$ cat config.mk
export PLATFORM = ihp-sg13g2
export DESIGN_NAME = mux_32
export DESIGN_NICKNAME = d
export VERILOG_FILES = /design/src/rtl/mux_32.sv
export SDC_FILE = /design/constraint.sdc
export NUM_CORES = 1
export LEC_CHECK = 0
export BUFFER_PORTS_ARGS = -buffer_cell sg13g2_buf_4
export CAP_MARGIN = 0
export CELL_PAD_IN_SITES_DETAIL_PLACEMENT = 0
export CELL_PAD_IN_SITES_GLOBAL_PLACEMENT = 1
export CORE_AREA = 35 35 98 101
export CTS_CLUSTER_DIAMETER = 60
export DETAILED_ROUTE_END_ITERATION = 7
export DIE_AREA = 0 0 133 136
export PLACE_DENSITY_LB_ADDON = 0.12
export SYNTH_ARGS = -nofsm -noshare
export SYNTH_HDL_FRONTEND = slang
export SYNTH_SLANG_ARGS = --single-unit
$ cat constraint.sdc
create_clock -name clk -period 3.55 [get_ports clk]
set_clock_uncertainty 0.1 [all_clocks]
set_input_delay 0.71 -clock clk [delete_from_list [all_inputs] [get_ports clk]]
set_output_delay 0.71 -clock clk [all_outputs]
set_load 0.01 [all_outputs]
$ cat src/rtl/mux_32.sv
// mux_32: 32-to-1 selector with a combinational output and a registered copy.
// Input k of d sits at d[k*WIDTH +: WIDTH]; s picks which input drives y.
// y_q captures y on a rising clk edge when the load condition holds, and
// clears asynchronously while rst_n is low.
// Optional feature macro: MUX32_VALID_EN (adds in_valid / out_valid and
// gates the capture of y_q with in_valid).
module mux_32 #(
   parameter int WIDTH = 1
) (
   input  logic                  clk,
   input  logic                  rst_n,
   input  logic [32*WIDTH-1:0]   d,
   input  logic [4:0]            s,
   input  logic                  ld,
`ifdef MUX32_VALID_EN
   input  logic                  in_valid,
   output logic                  out_valid,
`endif
   output logic [WIDTH-1:0]      y,
   output logic [WIDTH-1:0]      y_q
);

   logic load_d;

   // Route input number s to y; an unknown select poisons y with X.
   always_comb begin
      y = {WIDTH{1'bx}};
      case (s)
         5'd0:    y = d[0*WIDTH +: WIDTH];
         5'd1:    y = d[1*WIDTH +: WIDTH];
         5'd2:    y = d[2*WIDTH +: WIDTH];
         5'd3:    y = d[3*WIDTH +: WIDTH];
         5'd4:    y = d[4*WIDTH +: WIDTH];
         5'd5:    y = d[5*WIDTH +: WIDTH];
         5'd6:    y = d[6*WIDTH +: WIDTH];
         5'd7:    y = d[7*WIDTH +: WIDTH];
         5'd8:    y = d[8*WIDTH +: WIDTH];
         5'd9:    y = d[9*WIDTH +: WIDTH];
         5'd10:   y = d[10*WIDTH +: WIDTH];
         5'd11:   y = d[11*WIDTH +: WIDTH];
         5'd12:   y = d[12*WIDTH +: WIDTH];
         5'd13:   y = d[13*WIDTH +: WIDTH];
         5'd14:   y = d[14*WIDTH +: WIDTH];
         5'd15:   y = d[15*WIDTH +: WIDTH];
         5'd16:   y = d[16*WIDTH +: WIDTH];
         5'd17:   y = d[17*WIDTH +: WIDTH];
         5'd18:   y = d[18*WIDTH +: WIDTH];
         5'd19:   y = d[19*WIDTH +: WIDTH];
         5'd20:   y = d[20*WIDTH +: WIDTH];
         5'd21:   y = d[21*WIDTH +: WIDTH];
         5'd22:   y = d[22*WIDTH +: WIDTH];
         5'd23:   y = d[23*WIDTH +: WIDTH];
         5'd24:   y = d[24*WIDTH +: WIDTH];
         5'd25:   y = d[25*WIDTH +: WIDTH];
         5'd26:   y = d[26*WIDTH +: WIDTH];
         5'd27:   y = d[27*WIDTH +: WIDTH];
         5'd28:   y = d[28*WIDTH +: WIDTH];
         5'd29:   y = d[29*WIDTH +: WIDTH];
         5'd30:   y = d[30*WIDTH +: WIDTH];
         5'd31:   y = d[31*WIDTH +: WIDTH];
         default: y = {WIDTH{1'bx}};
      endcase
   end

   // Decide whether the coming edge captures y into y_q.
   always_comb begin
`ifdef MUX32_VALID_EN
      load_d = in_valid & ld;
`else
      load_d = ld;
`endif
   end

`ifdef MUX32_VALID_EN
   // Output register plus its valid flag; both clear while rst_n is low.
   always_ff @(posedge clk or negedge rst_n) begin
      if (!rst_n) begin
         y_q       <= {WIDTH{1'b0}};
         out_valid <= 1'b0;
      end else begin
         out_valid <= load_d;
         if (load_d) begin
            y_q <= y;
         end else begin
            y_q <= y_q;
         end
      end
   end
`else
   // Output register; captures y when loaded, clears while rst_n is low.
   always_ff @(posedge clk or negedge rst_n) begin
      if (!rst_n) begin
         y_q <= {WIDTH{1'b0}};
      end else if (load_d) begin
         y_q <= y;
      end else begin
         y_q <= y_q;
      end
   end
`endif

endmodule

After elaboration in Yosys (flattened, before gate mapping). Cells that the tools add are included.

Equality and inequality tests: 31. Mux-type cells: 1. Reduce and logical (&&, ||, !) cells: 1.

Operator list (count): 5-bit == test (second input constant) (16); 5-bit by 4-bit == test with 1-bit output (second input constant) (8); 1-bit one-hot mux with 32 select lines (1); 5-bit by 3-bit == test with 1-bit output (second input constant) (4); 5-bit by 2-bit == test with 1-bit output (second input constant) (2); 5-bit by 1-bit == test with 1-bit output (second input constant) (1); 5-bit zero test (1).

Register bits after elaboration: 1. Output and inout bits: 2.

Longest topological paths before layout. Gate-level depths: netlist (run 1).

Depth after elaboration: 2. Mapped depth: 8. Depth with buffers taken out: 6.

Worst setup path after synthesis (run 1). No wires, ideal clock.

Kind: input-to-output. Start point: in s[0]. End point: out y. Arrival: 1.411 ns. Required time: 2.740 ns. Setup slack: 1.329 ns. Stages: 7. Path buffers: 1. Cells stage by stage: buf_16 mux2_1 nand3_1 nand4_1 or4_1 o21ai_1 nand2_1.

Word-level cells in the longest chain between the ends: 2. Elaborated cells between the ends (all ways): 33. Those cells by class: eq/ne (31); mux (1); reduce/logical (1).

Ends and longest elaborated chain: start, declared (line 13) `input logic [4:0] s,`; 5-bit == test (tied with other cells) (line 28) `case (s)`; 1-bit one-hot mux with 32 select lines * (line 28); end, declared (line 19) `output logic [WIDTH-1:0] y,`.

Mark *: on every way between the ends. The rest lies on a longest branch, timed or not.

Worst setup path after layout (run 1). Ends and elaborated chain as after synthesis.

==> results.sh, run 1 <==
export IMPL_io_buffers=41
export IMPL_cts_setup_buffers=0
export IMPL_path_clk_slew_ns=0
export IMPL_path_max_fanout=7
export IMPL_status="completed"
export IMPL_fin_crit_ns=2.55
export IMPL_switching_share_pct=26.6
export IMPL_syn_inst=68
export IMPL_grt_setup_unrepaired="no"
export IMPL_reg_largest_list="y_q x1"
export IMPL_postLayoutCoreUtil_pct=35.2
export IMPL_synth_cell_type_count=25
export IMPL_power_group_top="combinational logic"
export IMPL_crit_required_ns=2.74
export IMPL_drt_pre_antenna_iters=3
export IMPL_track_usage_pct=2.44
export IMPL_cts_resized=0
export IMPL_final_cells=109
export IMPL_final_nets=151
export IMPL_regMostFlops="y_q"
export IMPL_p_seq_share_pct=24.6
export IMPL_yosysSeqAreaShare_pct=5.92
export IMPL_grt_pass1_wl_um=4770
export IMPL_vias_per_cell=5.46
export IMPL_drtIter0Drc=6
export IMPL_die_area_sq_um=18100
export IMPL_route_final_wire_length_um=3390
export IMPL_p_comb_uw=53.4
export IMPL_drv_cap=0
export IMPL_detailroute_via_count=595
export IMPL_crit_top_cell="buf_4"
export IMPL_p_per_area_nw_per_um2=53.1
export IMPL_start_util_pct=21.8
export IMPL_cpMaxStageDelayCell="mux2_1"
export IMPL_wl_metal2_um=1770
export IMPL_ir_drop_mv=0.240
export IMPL_end_kind="output port"
export IMPL_grt_metal4_usage_pct=0
export IMPL_min_path_type="flop to flop"
export IMPL_power_internal_uw=52.0
export IMPL_rows=16
export IMPL_ioPinCount=42
export IMPL_metal3_wirelength_um=1620
export IMPL_cpPeakStageDelay_ns=0.19
export IMPL_layout_drive_gt1_share_pct=40.4
export IMPL_ant_nets=0
export IMPL_core_area_sq_um=3800
export IMPL_leakage_uw=0.162
export IMPL_syn_area_per_cell_sq_um=12.2
export IMPL_dp_cells=109
export IMPL_syn_nets=108
export IMPL_path_cells="buf_4 > buf_1 > mux2_1 > nand3_1 > nand4_1 > or4_1 > o21ai_1 > nand2_1 > buf_4"
export IMPL_finalCritPeriodShare_pct=71.7
export IMPL_fmax_mhz=393
export IMPL_n_tap_cell=0
export IMPL_switching_power_uw=18.9
export IMPL_drv_slew=0
export IMPL_mappedNetlistArea_sq_um=827
export IMPL_r2r_slack_ns=3.06
export IMPL_antenna_cells=0
export IMPL_hold_violations=0
export IMPL_ys_warnings_count=1
export IMPL_dp_hpwl_um=3160
export IMPL_grt_pass1_vias=661
export IMPL_wl_per_cell_um=31.1
export IMPL_drv_fanout=0
export IMPL_postCtsHoldBufs=0
export IMPL_setup_tns_ns=0
export IMPL_grt_use_metal3_pct=4.36
export IMPL_globalplace_congestion=0.506
export IMPL_fillerInstances=267
export IMPL_drc_errors=0
export IMPL_worstSkewPairLatency_ns=0
export IMPL_slew_headroom_pct=93.3
export IMPL_finalPower_uw=71.1
export IMPL_die_h_um=136
export IMPL_ys_ff_latch=1
export IMPL_crit_type="primary input to output port"
export IMPL_finalSetupViolations=0
export IMPL_wl_metal4_um=1
export IMPL_fp_dieW_um=133
export IMPL_syn_to_final_growth_pct=61.6
export IMPL_grt_max_degree=9
export IMPL_tightest_slew_ns=0.168
export IMPL_metal2_usage_pct=5.53
export IMPL_antenna_found_initial=0
export IMPL_largest_reg_flops=1
export IMPL_cp_arrival_ns=1.74
export IMPL_pwr_share_comb_pct=75.2
export IMPL_gr_total_overflow=0
export IMPL_busiest_layer="Metal2"
export IMPL_crit_path_start_kind="primary input"
export IMPL_powerSeq_uw=17.5
[worst max-delay path, delay by kind of cell]
family	cells	cell delay (ns)
mux	1	0.19
compound gates	1	0.13
buf+inv	3	0.32
simple gates	4	0.38
[per-stage QoR]
step	worst slack, ns	cell area, sq um	hold WS (ns)
2_1_floorplan	1.33	827	0.204
3_3_place_gp	1.01	1340	0.212
3_5_place_dp	0.991	1340	0.202
4_1_cts	0.986	1340	0.204
5_1_grt	0.919	1340	0.210
6_report	1.00	1340	0.196
[logic make-up (layout without fill, tap and decap cells)]
group	after synthesis	after routing	share of synthesized area [%]
flops	1	1	5.92
mux	5	5	13.6
compound gates	14	14	16.7
buf+inv	9	50	17.3
simple gates	39	39	46.5
[placed cells by master (no fill, tap or decap), types with 3 or more instances in the layout]
master,Yosys,routed
nand3_1,5,5
nand2_1,6,6
buf_1,0,5
mux2_1,3,3
buf_4,2,41
nor3_1,3,3
nand4_1,8,8
and2_1,3,3
a21oi_1,5,5
o21ai_1,5,5
nand3b_1,4,4
inv_1,4,4
[cells in the mapped netlist, drive strengths merged]
library cell	count	area share [%]
nand2	6	5.3
mux2	4	9.0
dfrbpq	1	5.9
nor3	3	3.3
or2	1	1.1
nand4	8	11
nand2b	1	1.1
and2	4	4.6
buf	5	15
o21ai	5	5.5
mux4	1	4.6
a22oi	2	2.6
nor2	2	1.8
inv	4	2.6
or4	2	3.5
nand3	5	5.5
a21o	2	3.1
nand3b	4	6.1
a21oi	5	5.5
nor2b	3	3.7
[final timing paths]
check,start,end,cells past startpoint
worst max-delay path,s[0],y,9
min in group asynchronous,rst_n,y_q,1
worst min register to register,y_q,y_q,2
max in group asynchronous,rst_n,y_q,1
worst max register to register,y_q,y_q,2
worst min-delay path,y_q,y_q,2
[routing by layer]
metal   up-vias  part of all wire, %
Metal5        -                    0
Metal4        0                0.029
Metal3        2                   48
Metal2      258                   52
Metal1      335                    -
[power groups by stage]
| stage | logic [uW] | registers (uW) | clock network [uW] |
|---|---|---|---|
| after global routing | 58.0 | 17.7 | 0 |
| after global placement | 54.4 | 17.5 | 0 |
| after detailed placement | 54.1 | 17.6 | 0 |
| after floorplan | 25.6 | 17.8 | 0 |
| after CTS | 54.3 | 17.6 | 0 |
[cell type report]
cell class,instances,area [sq um],area share [%]
inverters,4,21.8,1.63
repair buffers,46,631,47.2
multi-input cells,58,635,47.5
flip-flops and latches,1,49.0,3.66
(Power assumes the default switching activity.)
==> run 2, diff against run 1 <==
Clock period 3.55 ns to 2.4 ns, I/O delays scaled along.
==> results.sh, run 2 (synthesized netlist as in run 1, its figures left out) <==
export IMPL_status="completed"
export IMPL_switching_power_uw=27.7
export IMPL_cp_arrival_ns=1.47
export IMPL_dp_cells=109
export IMPL_power_group_top="combinational logic"
export IMPL_fmax_mhz=488
export IMPL_grt_pass1_wl_um=4920
export IMPL_start_util_pct=21.8
export IMPL_placed_cell_area_sq_um=1340
export IMPL_final_cells=109
export IMPL_mostFrequentLayoutCell="buf_4"
export IMPL_leakage_uw=0.163
export IMPL_setup_tns_ns=0
export IMPL_crit_required_ns=1.82
export IMPL_ir_drop_mv=0.278
export IMPL_route_final_wire_length_um=3420
export IMPL_worstSkewPairLatency_ns=0
export IMPL_drv_slew=0
export IMPL_crit_path_start_kind="primary input"
export IMPL_holdWs_ns=0.203
export IMPL_min_path_type="flop to flop"
export IMPL_antenna_found_initial=0
export IMPL_cts_setup_buffers=0
export IMPL_grt_max_degree=9
export IMPL_hold_violations=0
export IMPL_drt_pre_antenna_iters=2
export IMPL_path_cells="buf_4 > buf_2 > mux2_1 > nand3_1 > nand4_1 > or4_1 > o21ai_1 > nand2_1 > buf_4"
export IMPL_drv_fanout=0
export IMPL_layout_drive_gt1_share_pct=41.3
export IMPL_io_buffers=41
export IMPL_die_h_um=136
export IMPL_reg_largest_list="y_q x1"
export IMPL_rows=16
export IMPL_final_nets=151
export IMPL_track_usage_pct=2.48
export IMPL_p_per_area_nw_per_um2=78.4
export IMPL_final_cell_mix="buf_4, nand4_1, nand2_1"
export IMPL_antenna_cells=0
export IMPL_path_max_fanout=8
export IMPL_largest_reg_flops=1
export IMPL_grt_setup_unrepaired="no"
export IMPL_ant_nets=0
export IMPL_crit_type="primary input to output port"
export IMPL_p_seq_share_pct=24.6
export IMPL_gr_total_overflow=0
export IMPL_dp_hpwl_um=3190
export IMPL_pwr_share_comb_pct=75.3
export IMPL_cpPeakStageDelay_ns=0.18
export IMPL_detailroute_via_count=576
export IMPL_vias_per_cell=5.28
export IMPL_tightest_slew_ns=0.154
export IMPL_crit_top_cell="buf_4"
export IMPL_powerSeq_uw=25.8
export IMPL_grt_pass1_vias=674
export IMPL_metal3_wirelength_um=1590
export IMPL_wl_metal2_um=1830
export IMPL_path_clk_slew_ns=0
export IMPL_crit_buf_inv=3
export IMPL_finalCritPeriodShare_pct=85.4
export IMPL_regMostFlops="y_q"
export IMPL_end_kind="output port"
export IMPL_power_internal_uw=77.2
export IMPL_fp_dieW_um=133
export IMPL_die_area_sq_um=18100
export IMPL_n_tap_cell=0
export IMPL_finalSetupViolations=0
export IMPL_p_comb_uw=79.1
export IMPL_ioPinCount=42
export IMPL_switching_share_pct=26.4
export IMPL_design_area_sq_um=1340
export IMPL_drv_cap=0
export IMPL_wl_metal4_um=0
export IMPL_wl_per_cell_um=31.3
export IMPL_drc_errors=0
export IMPL_core_area_sq_um=3800
export IMPL_drtIter0Drc=6
export IMPL_slew_headroom_pct=93.8
export IMPL_cp_top_family="simple AND/OR/NAND/NOR gates"
export IMPL_cts_resized=0
export IMPL_fin_crit_ns=2.05
export IMPL_postCtsHoldBufs=0
export IMPL_cpMaxStageDelayCell="mux2_1"
export IMPL_globalplace_congestion=0.512
export IMPL_syn_to_final_growth_pct=61.8
[run 2: final cells by class]
type                    count  area [sq um]
multi-input cells          58           635
inverters                   4          21.8
repair buffers             46           633
flip-flops and latches      1          49.0
fillers                   262          2460
[run 2: final timing paths]
kind,startpoint,end,slack [ns],depth (start not counted)
max,s[0],y,0.35,9
min,y_q,y_q,0.20,2
max reg2reg,y_q,y_q,1.91,2
min reg2reg,y_q,y_q,0.20,2
max in group asynchronous,rst_n,y_q,1.63,1
min in group asynchronous,rst_n,y_q,0.55,1
[run 2: power groups by stage]
stage	clock network (uW)	logic, uW	registers, uW
floorplan	0	37.8	26.3
global placement	0	80.7	26.0
detailed placement	0	80.4	25.8
CTS	0	80.5	25.8
global route	0	86.0	26.1
[run 2: worst reg2reg max path, stage delays in order, from the launching register on]
cell and delay [ns]:
dfrbpq_1 0.16, nor2_1 0.07, a21oi_1 0.04
[run 2: stage by stage]
stage / power [uW] / setup slack (ns) / util (%)
6_report: 105 / 0.350 / 35.2
5_1_grt: 112 / 0.252 / 35.2
4_1_cts: 106 / 0.327 / 35.2
3_5_place_dp: 106 / 0.325 / 35.2
3_3_place_gp: 107 / 0.364 / 35.2
2_1_floorplan: 64.1 / 0.639 / -
[run 2: layer usage]
metal	GRT usage, %	share of wire, %
Metal5	0	0
Metal4	0	0
Metal3	4.16	46
Metal2	5.96	54
==> run 3, diff against run 2 <==
Settings changed: GPL_ROUTABILITY_DRIVEN set to 0, MAX_ROUTING_LAYER set to Metal4.
==> results.sh, run 3 (synthesized netlist as in run 1, its figures left out) <==
export IMPL_cts_setup_buffers=0
export IMPL_final_nets=151
export IMPL_drc_errors=0
export IMPL_p_seq_share_pct=24.6
export IMPL_finalSetupViolations=0
export IMPL_gr_total_overflow=0
export IMPL_antenna_cells=0
export IMPL_cp_endpoint="y"
export IMPL_path_clk_slew_ns=0
export IMPL_switching_share_pct=26.4
export IMPL_dp_hpwl_um=3190
export IMPL_r2r_end="y_q"
export IMPL_detailroute_via_count=573
export IMPL_r2r_cells=2
export IMPL_postLayoutCoreUtil_pct=35.2
export IMPL_mostFrequentLayoutCell="buf_4"
export IMPL_power_group_top="combinational logic"
export IMPL_fmax_mhz=487
export IMPL_reg2reg_from="y_q"
export IMPL_grt_pass1_wl_um=4920
export IMPL_path_max_fanout=8
export IMPL_metal3_wirelength_um=1590
export IMPL_route_final_wire_length_um=3420
export IMPL_die_h_um=136
export IMPL_regMostFlops="y_q"
export IMPL_setup_tns_ns=0
export IMPL_drv_fanout=0
export IMPL_drv_cap=0
export IMPL_drv_slew=0
export IMPL_start_util_pct=21.8
export IMPL_powerSeq_uw=25.8
export IMPL_cts_resized=0
export IMPL_fin_crit_ns=2.05
export IMPL_power_internal_uw=77.2
export IMPL_p_comb_uw=79.1
export IMPL_n_tap_cell=0
export IMPL_end_kind="output port"
export IMPL_fp_dieW_um=133
export IMPL_min_path_type="flop to flop"
export IMPL_ant_nets=0
export IMPL_wl_per_cell_um=31.3
export IMPL_drt_pre_antenna_iters=2
export IMPL_pwr_share_comb_pct=75.3
export IMPL_switching_power_uw=27.8
export IMPL_crit_required_ns=1.82
export IMPL_die_area_sq_um=18100
export IMPL_core_area_sq_um=3800
export IMPL_crit_path_start_kind="primary input"
export IMPL_finalCritPeriodShare_pct=85.5
export IMPL_slew_headroom_pct=93.7
export IMPL_crit_type="primary input to output port"
export IMPL_rows=16
export IMPL_drtIter0Drc=11
export IMPL_r2r_slack_ns=1.91
export IMPL_grt_setup_unrepaired="no"
export IMPL_leakage_uw=0.163
export IMPL_vias_per_cell=5.26
export IMPL_final_cell_mix="buf_4, nand4_1, nand2_1"
export IMPL_layout_drive_gt1_share_pct=41.3
export IMPL_critPathLaunch="s[0]"
export IMPL_largest_reg_flops=1
export IMPL_postCtsHoldBufs=0
export IMPL_holdWs_ns=0.203
export IMPL_status="completed"
export IMPL_ir_drop_mv=0.281
export IMPL_ioPinCount=42
export IMPL_tightest_slew_ns=0.158
export IMPL_grt_pass1_vias=679
export IMPL_hold_violations=0
export IMPL_cp_arrival_ns=1.47
export IMPL_io_buffers=41
export IMPL_wl_metal2_um=1830
export IMPL_wl_metal4_um=0
export IMPL_worstSkewPairLatency_ns=0
export IMPL_syn_to_final_growth_pct=61.8
export IMPL_reg_largest_list="y_q x1"
export IMPL_antenna_found_initial=0
export IMPL_grt_max_degree=9
export IMPL_track_usage_pct=3.44
export IMPL_p_per_area_nw_per_um2=78.5
[run 3: cell counts in the layout (fill, tap and decap cells not counted)]
Identical to the previous run, type by type.
[run 3: through the flow]
stage | cell area (sq um) | worst slack (ns) | instances | total power [uW]
final | 1340 | 0.347 | 109 | 105
after detailed placement | 1340 | 0.325 | 109 | 106
after global placement | 1340 | 0.364 | 109 | 107
after CTS | 1340 | 0.327 | 109 | 106
after global routing | 1340 | 0.252 | 109 | 112
after floorplan | 827 | 0.639 | 68 | 64.1
[run 3: power groups by stage]
| stage | registers, uW | logic [uW] | clock network [uW] |
|---|---|---|---|
| 2_1_floorplan | 26.3 | 37.8 | 0 |
| 3_3_place_gp | 26.0 | 80.7 | 0 |
| 3_5_place_dp | 25.8 | 80.4 | 0 |
| 4_1_cts | 25.8 | 80.5 | 0 |
| 5_1_grt | 26.1 | 86.0 | 0 |
[run 3: worst min-delay path by stage]
stage / from / to / slack (ns) / cells after the start
finish: y_q / y_q / 0.20 / 2
global route: y_q / y_q / 0.22 / 2
CTS: y_q / y_q / 0.21 / 2
detailed placement: y_q / y_q / 0.21 / 2
global placement: y_q / y_q / 0.21 / 2
floorplan: y_q / y_q / 0.20 / 2
[run 3: worst max-delay path, stage by stage]
cell and delay, ns:
buf_4 0.08, buf_2 0.13, mux2_1 0.18, nand3_1 0.05, nand4_1 0.10, or4_1 0.17
o21ai_1 0.13, nand2_1 0.07, buf_4 0.09
[run 3: final cells by class]
cell class	instances	area, sq um
Timing Repair Buffer	46	633
Multi-Input combinational cell	58	635
Inverter	4	21.8
Sequential cell	1	49.0
Fill cell	262	2460
[run 3: routing by layer]
metal,part of all wire (%),up-vias,GRT usage [%]
Metal5,0,-,-
Metal4,0,0,0
Metal3,46,0,4.16
Metal2,54,236,5.96
Metal1,-,337,-
